<file path="src/rtl/hdmi_line_prefetch_if.sv">
// Read-command handshake between the line prefetcher and the DRAM read engine.
// kick is held with stable addr/num until the engine answers with busy.
interface hdmi_line_prefetch_if;
  logic        kick;
  logic        busy;
  logic [31:0] read_addr;
  logic [31:0] read_num;

  modport master (
    output kick,
    output read_addr,
    output read_num,
    input  busy
  );

  modport slave (
    input  kick,
    input  read_addr,
    input  read_num,
    output busy
  );
endinterface

</file>
<file path="src/rtl/hdmi_line_prefetch.sv">
// Per-line DRAM read scheduler feeding the HDMI scan-out pixel FIFO.
// HDMI_PREFETCH_DOUBLE_BUFFER_EN enables swap_req / fb_sel buffer flipping.
module hdmi_line_prefetch #(
  parameter int          X_SIZE     = 1600,
  parameter int          Y_SIZE     = 900,
  parameter int          STRIDE     = 6400,
  parameter int          BURST      = 256,
  parameter int          FIFO_DEPTH = 4096,
  parameter logic [31:0] FB_BASE0   = 32'h0000_0000,
  parameter logic [31:0] FB_BASE1   = 32'h0080_0000
) (
  input  logic                        clk,
  input  logic                        rst,
  input  logic                        frame_start,
  input  logic                        prefetch_line,
  input  logic [31:0]                 fifo_available,
  hdmi_line_prefetch_if.master        rd,
  input  logic                        swap_req,
  output logic                        fb_sel,
  output logic                        frame_fetched
);

  typedef enum logic [1:0] {
    S_IDLE,
    S_SPACE,
    S_KICK,
    S_WAIT
  } state_t;

  state_t      r_state, w_next;
  logic [1:0]  r_pend, w_pend;
  logic [2:0]  w_psum;
  logic [31:0] r_line, r_word, r_addr, r_num;
  logic        r_abort, r_ff;
  logic [31:0] w_rem, w_chunk, w_avail, w_base, w_addr;
  logic [32:0] w_need;
  logic        w_req, w_start, w_fits, w_accept;
  logic        w_done, w_abort, w_line_end;

  assign w_rem   = 32'(X_SIZE) - r_word;
  assign w_chunk = (w_rem < 32'(BURST)) ? w_rem : 32'(BURST);
  // negative occupancy is treated as an empty FIFO
  assign w_avail = fifo_available[31] ? '0 : fifo_available;
  assign w_need  = {1'b0, w_avail} + {1'b0, w_chunk};
  assign w_fits  = w_need <= 33'(FIFO_DEPTH);
  assign w_base  = fb_sel ? FB_BASE1 : FB_BASE0;
  assign w_addr  = w_base + r_line * 32'(STRIDE) + (r_word << 2);

  assign w_req    = prefetch_line &&
                    (frame_start || r_line < 32'(Y_SIZE));
  assign w_start  = (r_state == S_IDLE) && !frame_start &&
                    (r_line < 32'(Y_SIZE)) &&
                    ((r_pend != 2'd0) || w_req);
  assign w_accept = (r_state == S_KICK) && rd.busy;
  assign w_done   = (r_state == S_WAIT) && !rd.busy;
  assign w_abort  = r_abort || frame_start;
  assign w_line_end = w_done && !w_abort &&
                      (r_word >= 32'(X_SIZE));

  assign w_psum = {1'b0, r_pend} - {2'b0, w_start} + {2'b0, w_req};

  always_comb begin
    w_pend = r_pend;
    if (frame_start)
      w_pend = {1'b0, w_req};
    else if (w_psum > 3'd3)
      w_pend = 2'd3;
    else
      w_pend = w_psum[1:0];
  end

  always_comb begin
    w_next = r_state;
    unique case (r_state)
      S_IDLE:  if (w_start) w_next = S_SPACE;
      S_SPACE: begin
        if (frame_start)  w_next = S_IDLE;
        else if (w_fits)  w_next = S_KICK;
      end
      S_KICK: begin
        if (rd.busy)          w_next = S_WAIT;
        else if (frame_start) w_next = S_IDLE;
      end
      S_WAIT: begin
        if (!rd.busy) begin
          if (w_abort)                    w_next = S_IDLE;
          else if (r_word < 32'(X_SIZE))  w_next = S_SPACE;
          else                            w_next = S_IDLE;
        end
      end
    endcase
  end

  always_ff @(posedge clk or posedge rst) begin
    if (rst) begin
      r_state <= S_IDLE;
      r_pend  <= 2'd0;
      r_line  <= '0;
      r_word  <= '0;
      r_addr  <= '0;
      r_num   <= '0;
      r_abort <= 1'b0;
      r_ff    <= 1'b0;
    end else begin
      r_state <= w_next;
      r_pend  <= w_pend;
      if (frame_start)     r_line <= '0;
      else if (w_line_end) r_line <= r_line + 32'd1;
      if (frame_start || w_start) r_word <= '0;
      else if (w_accept)          r_word <= r_word + r_num;
      if (r_state == S_SPACE && !frame_start && w_fits) begin
        r_addr <= w_addr;
        r_num  <= w_chunk;
      end
      // an in-flight command must drain before the new frame begins
      if (w_done)
        r_abort <= 1'b0;
      else if (frame_start && (r_state == S_WAIT || w_accept))
        r_abort <= 1'b1;
      r_ff <= w_line_end && (r_line + 32'd1 == 32'(Y_SIZE));
    end
  end

`ifdef HDMI_PREFETCH_DOUBLE_BUFFER_EN
  logic r_swap, r_fb;

  always_ff @(posedge clk or posedge rst) begin
    if (rst) begin
      r_swap <= 1'b0;
      r_fb   <= 1'b0;
    end else if (frame_start && (r_swap || swap_req)) begin
      r_swap <= 1'b0;
      r_fb   <= ~r_fb;
    end else if (swap_req) begin
      r_swap <= 1'b1;
    end
  end

  assign fb_sel = r_fb;
`else
  logic w_unused_swap;
  assign w_unused_swap = swap_req;
  assign fb_sel        = 1'b0;
`endif

  assign rd.kick      = (r_state == S_KICK);
  assign rd.read_addr = r_addr;
  assign rd.read_num  = r_num;
  assign frame_fetched = r_ff;

endmodule

</file>
<file path="src/flat_wrapper.sv">
// flat-port wrapper written by rule: the top's interface ports become plain ports
module hdmi_line_prefetch_flat 
#(
  parameter int          X_SIZE     = 1600,
  parameter int          Y_SIZE     = 900,
  parameter int          STRIDE     = 6400,
  parameter int          BURST      = 256,
  parameter int          FIFO_DEPTH = 4096,
  parameter logic [31:0] FB_BASE0   = 32'h0000_0000,
  parameter logic [31:0] FB_BASE1   = 32'h0080_0000
)
  (clk, rst, frame_start, prefetch_line, fifo_available, swap_req, fb_sel, frame_fetched, rd_kick, rd_read_addr, rd_read_num, rd_busy);
  hdmi_line_prefetch_if rd_i ();
  input  logic clk;
  input  logic rst;
  input  logic frame_start;
  input  logic prefetch_line;
  input  logic [31:0] fifo_available;
  input  logic swap_req;
  output logic fb_sel;
  output logic frame_fetched;
  output wire logic [$bits(rd_i.kick)-1:0] rd_kick;
  output wire logic [$bits(rd_i.read_addr)-1:0] rd_read_addr;
  output wire logic [$bits(rd_i.read_num)-1:0] rd_read_num;
  input wire logic [$bits(rd_i.busy)-1:0] rd_busy;
  assign rd_kick = rd_i.kick;
  assign rd_read_addr = rd_i.read_addr;
  assign rd_read_num = rd_i.read_num;
  assign rd_i.busy = rd_busy;
  hdmi_line_prefetch #(.X_SIZE(X_SIZE), .Y_SIZE(Y_SIZE), .STRIDE(STRIDE), .BURST(BURST), .FIFO_DEPTH(FIFO_DEPTH), .FB_BASE0(FB_BASE0), .FB_BASE1(FB_BASE1)) u_core (.clk(clk), .rst(rst), .frame_start(frame_start), .prefetch_line(prefetch_line), .fifo_available(fifo_available), .rd(rd_i), .swap_req(swap_req), .fb_sel(fb_sel), .frame_fetched(frame_fetched));
endmodule
</file>
<file path="config.mk">
export PLATFORM = ihp-sg13g2
export DESIGN_NAME = hdmi_line_prefetch_flat
export DESIGN_NICKNAME = d
export VERILOG_FILES = /design/src/rtl/hdmi_line_prefetch_if.sv /design/src/rtl/hdmi_line_prefetch.sv /design/src/flat_wrapper.sv
export SDC_FILE = /design/constraint.sdc
export NUM_CORES = 1
export LEC_CHECK = 0
export BUFFER_PORTS_ARGS = -buffer_cell sg13g2_buf_4
export CAP_MARGIN = 0
export CORE_MARGIN = 24
export CORE_UTILIZATION = 61
export DETAILED_ROUTE_END_ITERATION = 10
export PLACE_DENSITY_LB_ADDON = 0.15
export REMOVE_ABC_BUFFERS = 1
export SLEW_MARGIN = 20
export SYNTH_ARGS = -nofsm -noshare
export SYNTH_HDL_FRONTEND = slang
export SYNTH_SLANG_ARGS = --single-unit
</file>
<file path="constraint.sdc">
create_clock -name clk -period 4.28 [get_ports clk]
set_input_delay 0.428 -clock clk [delete_from_list [all_inputs] [get_ports clk]]
set_output_delay 0.428 -clock clk [all_outputs]
set_load 0.02 [all_outputs]
</file>
Word level (Yosys, flattened, before mapping) --
Cells that the tools add are included.
Word-level totals: word-level logic and storage cells 75, output and inout port bits 67, input bits 38, register bits 134
Operators by class: reductions and logical operators 26, eq/ne operators 8, add/subtract/negate cells 7, multipliers 1, $lt $le $gt $ge 6, muxes and demuxes 19
Operators by type and width (number):
- 32-bit 2-to-1 mux | 5
- 32-bit adder | 2
- 32-bit by 32-bit adder with 33-bit output | 1
- 33-bit by 13-bit less-or-equal comparator with 1-bit output (second input constant) | 1
- 32-bit by 1-bit adder with 32-bit output (second input constant) | 1
- 32-bit by 10-bit == test with 1-bit output (second input constant) | 1
- 32-bit by 11-bit greater-or-equal comparator with 1-bit output (second input constant) | 1
- 32-bit by 10-bit less-than comparator with 1-bit output (second input constant) | 1
- 32-bit by 11-bit less-than comparator with 1-bit output (second input constant) | 1
- 32-bit by 9-bit less-than comparator with 1-bit output (second input constant) | 1
- 32-bit by 5-bit multiplier with 24-bit output (second input constant) | 1
- 11-bit by 32-bit subtractor with 32-bit output (first input constant) | 1
- 31-bit 2-to-1 mux | 1
- 2-bit 2-to-1 mux | 9
- 1-bit logical AND | 12
- 2-bit case mux with 4 select lines | 1
- 2-bit nonzero test | 4
- 3-bit by 2-bit != test with 1-bit output (second input constant) | 2
- 1-bit logical OR | 5
- 2-bit == test (second input constant) | 2
- 4-bit AND reduction | 1
- 3-bit by 1-bit adder with 3-bit output | 1
- 3-bit by 2-bit greater-than comparator with 1-bit output (second input constant) | 1
- 1-bit zero test | 3
- 6 further kinds | 8

Longest topological paths before layout --
Gate-level depths: netlist of run 1.
depth in word-level cells 10, gate-level depth with buffers 26, gate-level depth less buffers 20

Worst setup path after synthesis of run 1 --
No wires, ideal clock.
path kind reg2reg, from reg u_core.r_line[4], to reg u_core.r_addr[31], in the netlist u_core.rd.read_addr[31], period minus slack after synthesis 3193 ps, path buffers 2, data required time 4155 ps, slack 1087 ps, data arrival time 3068 ps, library setup time 125 ps, stages on the path, launching flop included 22, cells stage by stage dfrbpq_1 buf_8 buf_2 xor2_1 xnor2_1 xor2_1 nand3_1 a21oi_1 a221oi_1 or4_1 a221oi_1 a22oi_1 o21ai_1 a21o_2 a221oi_1 nor4_1 nor4_2 a221oi_1 nor4_1 nor4_2 xnor2_1 a21oi_1
Between the ends: cells in the longest elaborated chain, start to end 2
RTL lines:
- start: declaration | line hdmi_line_prefetch.sv:33 | logic [31:0] r_line, r_word, r_addr, r_num;
- start signal: assignment | line hdmi_line_prefetch.sv:108 | else if (w_line_end) r_line <= r_line + 32'd1;
- 32-bit by 5-bit multiplier with 24-bit output | line hdmi_line_prefetch.sv:47 | assign w_addr = w_base + r_line * 32'(STRIDE) + (r_word << 2);
- 32-bit adder | line hdmi_line_prefetch.sv:47
- end signal: assignment | line hdmi_line_prefetch.sv:112 | r_addr <= w_addr;
- end: declaration | line hdmi_line_prefetch.sv:33
Every way passes these cells. A chain may end at the register's enable or synchronous reset.

Worst setup path in the final report of run 1 --
from reg u_core.r_line[2], to reg u_core.r_addr[31], in the netlist u_core.rd.read_addr[31]
Same word-level chain as after synthesis.

==> results of run 1 <==
[tightest hold or removal path, delay by kind of cell]
kind | cells | cell delay [ps]
AO/OA/AOI/OAI | 2 | 70
buffers and inverters | 1 | 70
[cell usage after synthesis, drive strengths merged]
master,instances
o21ai,166
buf,154
nand2,146
nor2,139
xnor2,110
dfrbpq,109
a21oi,105
nand3,60
inv,58
nor3,46
xor2,45
nand2b,42
and2,38
nor4,32
a21o,30
a22oi,29
or2,29
mux2,24
nand4,21
nor2b,20
a221oi,18
and3,17
and4,10
nand3b,9
or3,6
or4,5
tielo,1
[power groups by stage]
stage / clock (mW) / combinational (mW) / sequential (mW)
finish: 0.862 / 0.487 / 1.62
global route: 0.907 / 0.535 / 1.64
CTS: 0.873 / 0.493 / 1.63
detailed placement: 0 / 0.490 / 1.64
global placement: 0 / 0.482 / 1.64
floorplan: 0 / 0.205 / 1.68
[sequential cells by signal (all words and copies together), names as in the netlist]
| register | count |
|---|---|
| u_core.r_line | 32 |
| u_core.r_word | 32 |
| u_core.r_pend | 2 |
| u_core.r_abort | 1 |
| u_core.r_state | 2 |
| u_core.rd.read_addr | 30 |
| u_core.frame_fetched | 1 |
| u_core.rd.read_num | 9 |
[area by class of cell]
class | count | area, µm²
flip-flops and latches | 109 | 5340
fillers | 1573 | 9426
repair buffers | 201 | 2039
clock buffers | 17 | 749.3
clock inverters | 3 | 16.33
tie cells | 26 | 188.7
multi-input cells | 1147 | 11560
inverters | 58 | 315.7
[logic make-up after synthesis]
kind of cell | Yosys count
simple gates | 620
compound gates | 348
xor+xnor | 155
flops | 109
buf+inv | 212
other cells | 1
mux | 24
[layer usage]
metal | vias to the layer above | track usage, %
Metal3 | 281 | 15.32
Metal1 | 5211 | -
Metal2 | 4446 | 23.38
Metal4 | 4 | 0.09893
Metal5 | - | 0
[worst max path at each step]
stage          slack [ps]                                   to                    startpoint  cells past startpoint
6_report              250  u_core.rd.read_addr[31]$_DFFE_PP0P_  u_core.r_line[2]$_DFFE_PP0P_                     20
5_1_grt               -40  u_core.rd.read_addr[31]$_DFFE_PP0P_  u_core.r_line[2]$_DFFE_PP0P_                     20
4_1_cts               280  u_core.rd.read_addr[31]$_DFFE_PP0P_  u_core.r_line[2]$_DFFE_PP0P_                     20
3_5_place_dp          310  u_core.rd.read_addr[27]$_DFFE_PP0P_  u_core.r_word[0]$_DFFE_PP0P_                     20
3_3_place_gp          370  u_core.rd.read_addr[27]$_DFFE_PP0P_  u_core.r_word[0]$_DFFE_PP0P_                     20
2_1_floorplan         390    u_core.rd.read_num[2]$_DFFE_PP0P_  u_core.r_word[0]$_DFFE_PP0P_                     17
[repair_timing]
action | 4_1_cts | 5_1_grt
setup buffers | 0 | 3
endpoints found under the setup margin | 0 | 3
resized for setup | 0 | 2
==> results_dict.tcl, run 1 <==
set metrics [dict create \
    outcome "finished, violations left" \
    violations "max-fanout violations" \
    h-tree-depth 4 \
    ys_warn_count 1 \
    grtUsageTotal_pct 9.486 \
    routed-via-count 9942 \
    drt_first_pass_iters 4 \
    clock_latency_ps 300 \
    antenna_found_initial 0 \
    finalHoldViolations 0 \
    nets 1598 \
    syn2layout_area_growth_pct 9.119 \
    yosysSeqAreaShare_pct 28.83 \
    fin_hold_ws_ps 298.7 \
    initial_core_util_pct 62.50 \
    hold_end "u_core.r_pend[0]$_DFF_PP0_" \
    yosysTopAreaCellShare_pct 28.83 \
    worstSetupPathType "reg -> reg" \
    cts_tree "done" \
    wl_per_cell_um 22.71 \
    hold_buffers 0 \
    finalClockSkew_ps 5.983 \
    p_total_mw 2.975 \
    crit_chain "buf_1, xnor2_1, a22oi_1, or3_1, a221oi_1, nor2_1, xnor2_1, a21oi_1, a221oi_1, a22oi_1, o21ai_1, a21o_2, a221oi_1, nor4_1, nor4_2, a221oi_1, nor4_1, nor4_2, xnor2_1, a21oi_1" \
    final.setup.tns_ps 0 \
    drive_gt1_share_pct 6.791 \
    hpwl_mm 28.54 \
    worstMarginPinSlew_ps 423.1 \
    pre_cts_ws_ps 309.1 \
    grt_max_degree 17 \
    dpl-instance-area_um2 19410 \
    grt_remaining_overflow 0 \
    crit_path_top_delay_cell "nor4_1" \
    dr_wl_metal3_mm 15.98 \
    drt_iter0_markers 653 \
    crit_required_ps 4460 \
    worstPathArrival_ps 4210 \
    cp.buffers_inverters 1 \
    coreArea_um2 29640 \
    io_pins 105 \
    maxSlewHeadroom_pct 83.13 \
    clock-sinks 109 \
    hold_path_class "in -> reg" \
    synth_area_per_cell_um2 12.61 \
    max_stage_delay_ps 300 \
    num_antenna_cells 0 \
    r2r_cells 20 \
    yosysTopAreaCell "dfrbpq_1" \
    drc 0 \
    grt_pass1_wl_mm 56.84 \
    synth_compound_area_share_pct 18.45 \
    rsz0062_at_grt "yes" \
    min_period_ps 4034 \
    portBuffers 77 \
    grt_pass1_vias 9493 \
    die_area_um2 49400 \
    ys_ff_latch 109 \
    taps 0 \
    vias_per_cell 6.369 \
    ff2ff_setup_slack_ps 250 \
    routed_wl_mm 35.46 \
    place_congestion 0.5235 \
    hold_path_depth 3 \
    r2r_end "u_core.rd.read_addr[31]$_DFFE_PP0P_" \
    layout_commonest_cell "o21ai_1" \
    cp_max_fo 8 \
    rows 45 \
    wl_metal2_mm 18.28 \
    root_buffer "buf_8" \
    pwr-share-seq_pct 54.6 \
    path_clk_slew_ps 30 \
    worst_slack_ps 246.5 \
    drv_cap 0 \
    min_from "prefetch_line" \
    slew_viol_final 0 \
    postRouteAntennaNets 0 \
    max_clock_freq_mhz 247.9 \
    dr_wl_metal4_mm 1.164 \
    synth_comb_area_leader "simple AND/OR/NAND/NOR gates" \
    finalInstanceArea_um2 20210 \
    netlist_instances 1469 \
    p_clk_share_pct 29.0 \
    p_leak_nw 687.4 \
    final_cell_mix "o21ai_1, nand2_1, nor2_1" \
    p_per_area_nw_per_um2 147.2 \
    ir_drop_mv 8.022 \
    synthSimpleGateAreaFrac_pct 29.42 \
    ys_types 34 \
    cp-end-kind "flip-flop" \
    clock_path_buffers 2 \
    dp_cells 1538 \
    dr.max_layer_used "Metal5" \
    numCtsBuffers 17 \
    rr_startpoint "u_core.r_line[2]$_DFFE_PP0P_" \
    fin_crit_sh_pct 94.24 \
    synth_xor_area_share_pct 12.15 \
    ys_top_cells_by_area "dfrbpq_1, xnor2_1, o21ai_1" \
    start_kind "flip-flop" \
    switching_share_pct 21.36 \
    p_int_mw 2.339 \
    die_height_um 222.3 \
    drv_fanout 1 \
    die_x_um 222.3 \
    switchingPower_mw 0.6353 \
    netlist_area_um2 18520 \
    cpLargestDelayFamily "compound AO/OA/AOI/OAI gates" \
    setup-violations-final 0 \
    fin_cells 1561 \
    final_core_util_pct 68.20 \
    p_comb_share_pct 16.4 \
    cpMostUsedCell "a221oi_1" \
    synthMuxAreaShare_pct 2.351 \
]
(Power assumes the default switching activity.)
==> run 2: changes to the inputs <==
PLACE_DENSITY = 0.83   (was default)
PLACE_DENSITY_LB_ADDON = default   (was 0.15)
==> results_dict.tcl, run 2 (synthesis results as in run 1) <==
set metrics [dict create \
    register_area_um2 5340 \
    hpwl_mm 28.94 \
    globalRoutemetal4Util_pct 0.1079 \
    maxSlewHeadroom_pct 82.27 \
    antenna_found_initial 0 \
    r2r_cells 23 \
    fin_cells 1566 \
    hold_buffers 0 \
    portBuffers 77 \
    setup-violations-final 0 \
    final.setup.tns_ps 0 \
    pre_cts_ws_ps 185.0 \
    numCtsBuffers 17 \
    outcome "finished, violations left" \
    hold_path_depth 2 \
    use_metal2_pct 24.60 \
    hold_path_class "reg -> reg" \
    grt_remaining_overflow 0 \
    crit_required_ps 4460 \
    grt_busiest_layer "Metal2" \
    drt_iter0_markers 488 \
    clock_latency_ps 300 \
    postRouteAntennaNets 0 \
    violations "max-fanout violations" \
    fillerInstances 1503 \
    taps 0 \
    clock-sinks 109 \
    rows 45 \
    layout_commonest_cell "o21ai_1" \
    grtUsagemetal3_pct 15.35 \
    dp_cells 1541 \
    worstMarginPinSlew_ps 444.4 \
    worst_slack_ps 312.6 \
    worstSetupPathType "reg -> reg" \
    min_from "u_core.r_line[10]$_DFFE_PP0P_" \
    fin_crit_sh_pct 92.70 \
    multi_input_area_um2 11580 \
    dpl-instance-area_um2 19430 \
    coreArea_um2 29640 \
    rr_startpoint "u_core.r_line[2]$_DFFE_PP0P_" \
    clock_path_buffers 2 \
    start_kind "flip-flop" \
    drv_cap 0 \
    root_buffer "buf_8" \
    hold_end "u_core.r_line[10]$_DFFE_PP0P_" \
    place_congestion 0.5208 \
    finalClockSkew_ps 4.025 \
    grt_pass1_vias 9803 \
    slew_viol_final 0 \
    drv_fanout 1 \
    routed-via-count 10063 \
    grt_pass1_wl_mm 58.52 \
    cp-end-kind "flip-flop" \
    drive_gt1_share_pct 7.216 \
    grt_max_degree 17 \
    ir_drop_mv 7.908 \
    cp_max_fo 6 \
    finalHoldViolations 0 \
    routed_wl_mm 36.39 \
    die_height_um 222.3 \
    die_area_um2 49400 \
    io_pins 105 \
    min_period_ps 3967 \
    initial_core_util_pct 62.50 \
    p_per_area_nw_per_um2 147.0 \
    nets 1603 \
    final_cell_mix "o21ai_1, nand2_1, nor2_1" \
    vias_per_cell 6.426 \
    ff2ff_setup_slack_ps 310 \
    wl_per_cell_um 23.24 \
    path_clk_slew_ps 30 \
    num_antenna_cells 0 \
    finalInstanceArea_um2 20260 \
    syn2layout_area_growth_pct 9.394 \
    max_clock_freq_mhz 252.1 \
    cts_tree "done" \
    r2r_end "u_core.rd.read_addr[31]$_DFFE_PP0P_" \
    h-tree-depth 4 \
    grtUsageTotal_pct 9.762 \
    die_x_um 222.3 \
    worstPathArrival_ps 4150 \
    p_leak_nw 693.7 \
    drt_first_pass_iters 5 \
    rsz0062_at_grt "yes" \
    drc 0 \
]
[run 2: repair_timing]
action | in CTS | in global routing
setup endpoints to repair | 0 | 34
gates resized for setup | 0 | 4
setup buffers | 0 | 5
endpoints found under the hold margin | 0 | 0
[run 2: worst max path at each step]
stage | start | end | cells after the start
floorplan | u_core.r_word[0]$_DFFE_PP0P_ | u_core.rd.read_num[2]$_DFFE_PP0P_ | 17
global placement | u_core.r_word[0]$_DFFE_PP0P_ | u_core.rd.read_addr[31]$_DFFE_PP0P_ | 20
detailed placement | u_core.r_word[0]$_DFFE_PP0P_ | u_core.rd.read_addr[11]$_DFFE_PP0P_ | 21
CTS | u_core.r_word[0]$_DFFE_PP0P_ | u_core.rd.read_addr[11]$_DFFE_PP0P_ | 21
global route | u_core.r_word[0]$_DFFE_PP0P_ | u_core.rd.read_addr[11]$_DFFE_PP0P_ | 21
finish | u_core.r_line[2]$_DFFE_PP0P_ | u_core.rd.read_addr[31]$_DFFE_PP0P_ | 23
[run 2: layout make-up]
cell class	instances	share of cell area, %
Multi-Input combinational cell	1147	57.14
Sequential cell	109	26.35
Timing Repair Buffer	206	10.24
Clock buffer	17	3.698
Inverter	58	1.558
Tie cell	26	0.9312
Clock inverter	3	0.08059
[run 2: through the flow]
stage	util (%)	hold slack [ps]	total power, mW
floorplan	-	281.8	1.889
finish	68.37	300.3	2.979
CTS	68.15	302.2	2.997
global route	68.37	299.9	3.088
global placement	65.55	291.7	2.118
detailed placement	65.57	295.2	2.137
[run 2: routing by layer]
| layer | routed length [µm] | vias up |
|---|---|---|
| Metal1 | - | 5218 |
| Metal2 | 19030 | 4543 |
| Metal3 | 15840 | 302 |
| Metal4 | 1523 | 0 |
| Metal5 | 0 | - |
[run 2: power by group]
part	internal [mW]	switching (mW)
sequential	1.55	0.0744
combinational	0.226	0.270
clock	0.562	0.295
total	2.34	0.639
[run 2: worst max-delay path, cell delays in order (launching register included)]
cell and delay (ps):
dfrbpq_1 220, buf_1 150, buf_1 170, nand2_1 130, o21ai_1 150, xnor2_1 230, nand2_1 120, a21oi_1 140
a21o_1 200, a21oi_1 100, nor3_1 200, o21ai_1 210, nand4_1 80, nand4_1 170, xnor2_1 240, buf_1 180
nor3_1 60, a21o_1 140, or4_1 230, a221oi_1 250, nor4_1 120, nor4_2 170, xnor2_1 120, a21oi_1 70
==> run 3: changes to the inputs <==
CORE_MARGIN = default   (was 24)
==> results_dict.tcl, run 3 (synthesis results as in run 1) <==
set metrics [dict create \
    register_area_um2 5340 \
    drv_fanout 1 \
    routed_wl_mm 34.87 \
    numCtsBuffers 17 \
    grt_max_degree 17 \
    slew_viol_final 0 \
    grt_pass1_vias 9504 \
    min_period_ps 3929 \
    drive_gt1_share_pct 6.987 \
    taps 0 \
    clock-sinks 109 \
    cts_tree "done" \
    die_area_um2 43790 \
    hold_path_class "in -> reg" \
    portBuffers 77 \
    grtUsageTotal_pct 10.41 \
    p_total_mw 2.968 \
    drc 0 \
    worstPathArrival_ps 4110 \
    layout_commonest_cell "o21ai_1" \
    nets 1597 \
    path_clk_slew_ps 30 \
    fin_hold_ws_ps 302.6 \
    cpLargestDelayFamily "simple AND/OR/NAND/NOR gates" \
    hold_path_depth 3 \
    final_cell_mix "o21ai_1, nand2_1, nor2_1" \
    syn2layout_area_growth_pct 9.237 \
    crit_chain "buf_1, buf_1, nand2b_1, o21ai_1, a22oi_1, or2_1, o21ai_1, nand2_1, and3_1, nor4_2, nand4_1, a22oi_1, o21ai_1, a21o_2, a221oi_1, nor4_1, nor4_2, a221oi_1, nor4_1, nor4_2, xnor2_1, a21oi_1" \
    initial_core_util_pct 62.67 \
    max_clock_freq_mhz 254.5 \
    h-tree-depth 4 \
    clock_path_buffers 2 \
    wl_per_cell_um 22.35 \
    vias_per_cell 6.363 \
    postRouteAntennaNets 0 \
    max_stage_delay_ps 260 \
    multi_input_area_um2 11560 \
    hpwl_mm 27.64 \
    outcome "finished, violations left" \
    cp-end-kind "flip-flop" \
    drv_cap 0 \
    place_congestion 0.5216 \
    final.setup.tns_ps 0 \
    root_buffer "buf_8" \
    fillerInstances 1527 \
    crit_path_top_delay_cell "dfrbpq_1" \
    coreArea_um2 29560 \
    grt_remaining_overflow 0 \
    finalClockSkew_ps 13.66 \
    finalHoldViolations 0 \
    worstMarginPinSlew_ps 471.8 \
    p_leak_nw 687.8 \
    die_x_um 209.3 \
    crit_required_ps 4470 \
    cp.buffers_inverters 2 \
    die_height_um 209.3 \
    p_per_area_nw_per_um2 146.7 \
    routed-via-count 9927 \
    r2r_cells 22 \
    rsz0062_at_grt "no" \
    rows 45 \
    ir_drop_mv 3.419 \
    maxSlewHeadroom_pct 81.18 \
    grt_pass1_wl_mm 56.36 \
    crit_cells 22 \
    cp_max_fo 8 \
    fin_crit_sh_pct 91.80 \
    setup-violations-final 0 \
    antenna_found_initial 0 \
    clock_latency_ps 310 \
    worstSetupPathType "reg -> reg" \
    start_kind "flip-flop" \
    drt_iter0_markers 582 \
    drt_first_pass_iters 5 \
    num_antenna_cells 0 \
    violations "max-fanout violations" \
    io_pins 105 \
]
[run 3: changes by cell type in the layout (fill, tap and decap cells not counted), sizes merged]
cell,previous run,this run
buf,223,217
[run 3: final timing paths]
path / from / end / slack, ps
worst max register to register: u_core.r_line[4]$_DFFE_PP0P_ / u_core.rd.read_addr[31]$_DFFE_PP0P_ / 350
min in group asynchronous: rst / u_core.rd.read_addr[9]$_DFFE_PP0P_ / 530
worst min-delay path: prefetch_line / u_core.r_pend[0]$_DFF_PP0_ / 300
worst max-delay path: u_core.r_line[4]$_DFFE_PP0P_ / u_core.rd.read_addr[31]$_DFFE_PP0P_ / 350
worst min register to register: u_core.rd.read_addr[29]$_DFFE_PP0P_ / u_core.rd.read_addr[29]$_DFFE_PP0P_ / 310
max in group asynchronous: rst / u_core.rd.read_addr[29]$_DFFE_PP0P_ / 2760
[run 3: worst reg2reg max path: cells and delay by family, from the launching register on]
kind	cells	stage delay (ps)
flip-flops	1	260
buffers and inverters	2	380
XOR/XNOR	1	110
AO/OA/AOI/OAI	9	1490
AND/OR/NAND/NOR	10	1570
[run 3: per-layer routing]
layer | routed length (µm) | vias to the layer above | global-route usage, %
Metal2 | 18250 | 4437 | 26.14
Metal3 | 15190 | 274 | 16.46
Metal1 | - | 5212 | -
Metal4 | 1410 | 4 | 0.08028
Metal5 | 15 | - | 0
[run 3: final cells by class]
cell class / count / area share (%)
multi-input cells: 1147 / 57.11
flip-flops and latches: 109 / 26.39
repair buffers: 200 / 10.22
clock buffers: 17 / 3.703
inverters: 58 / 1.560
tie cells: 26 / 0.9326
clock inverters: 3 / 0.08070
[run 3: what timing repair did]
item	CTS	global route
setup buffers	0	6
hold endpoints to repair	0	0
setup endpoints to repair	0	31
hold buffers	0	0
gates resized for setup	0	2
[run 3: through the flow]
step / util [%] / instances / area (µm²) / worst slack, ps
6_report: 68.46 / 1560 / 20230 / 351.1
5_1_grt: 68.46 / 1560 / 20230 / 15.78
4_1_cts: 68.29 / 1554 / 20190 / 271.0
3_5_place_dp: 65.70 / 1534 / 19420 / 287.7
3_3_place_gp: 65.70 / 1534 / 19420 / 382.7
2_1_floorplan: - / 1340 / 17400 / 390.2
[run 3: power breakdown]
group	switching (mW)	internal (mW)
sequential	0.0750	1.55
combinational	0.259	0.228
clock	0.292	0.562
total	0.626	2.34
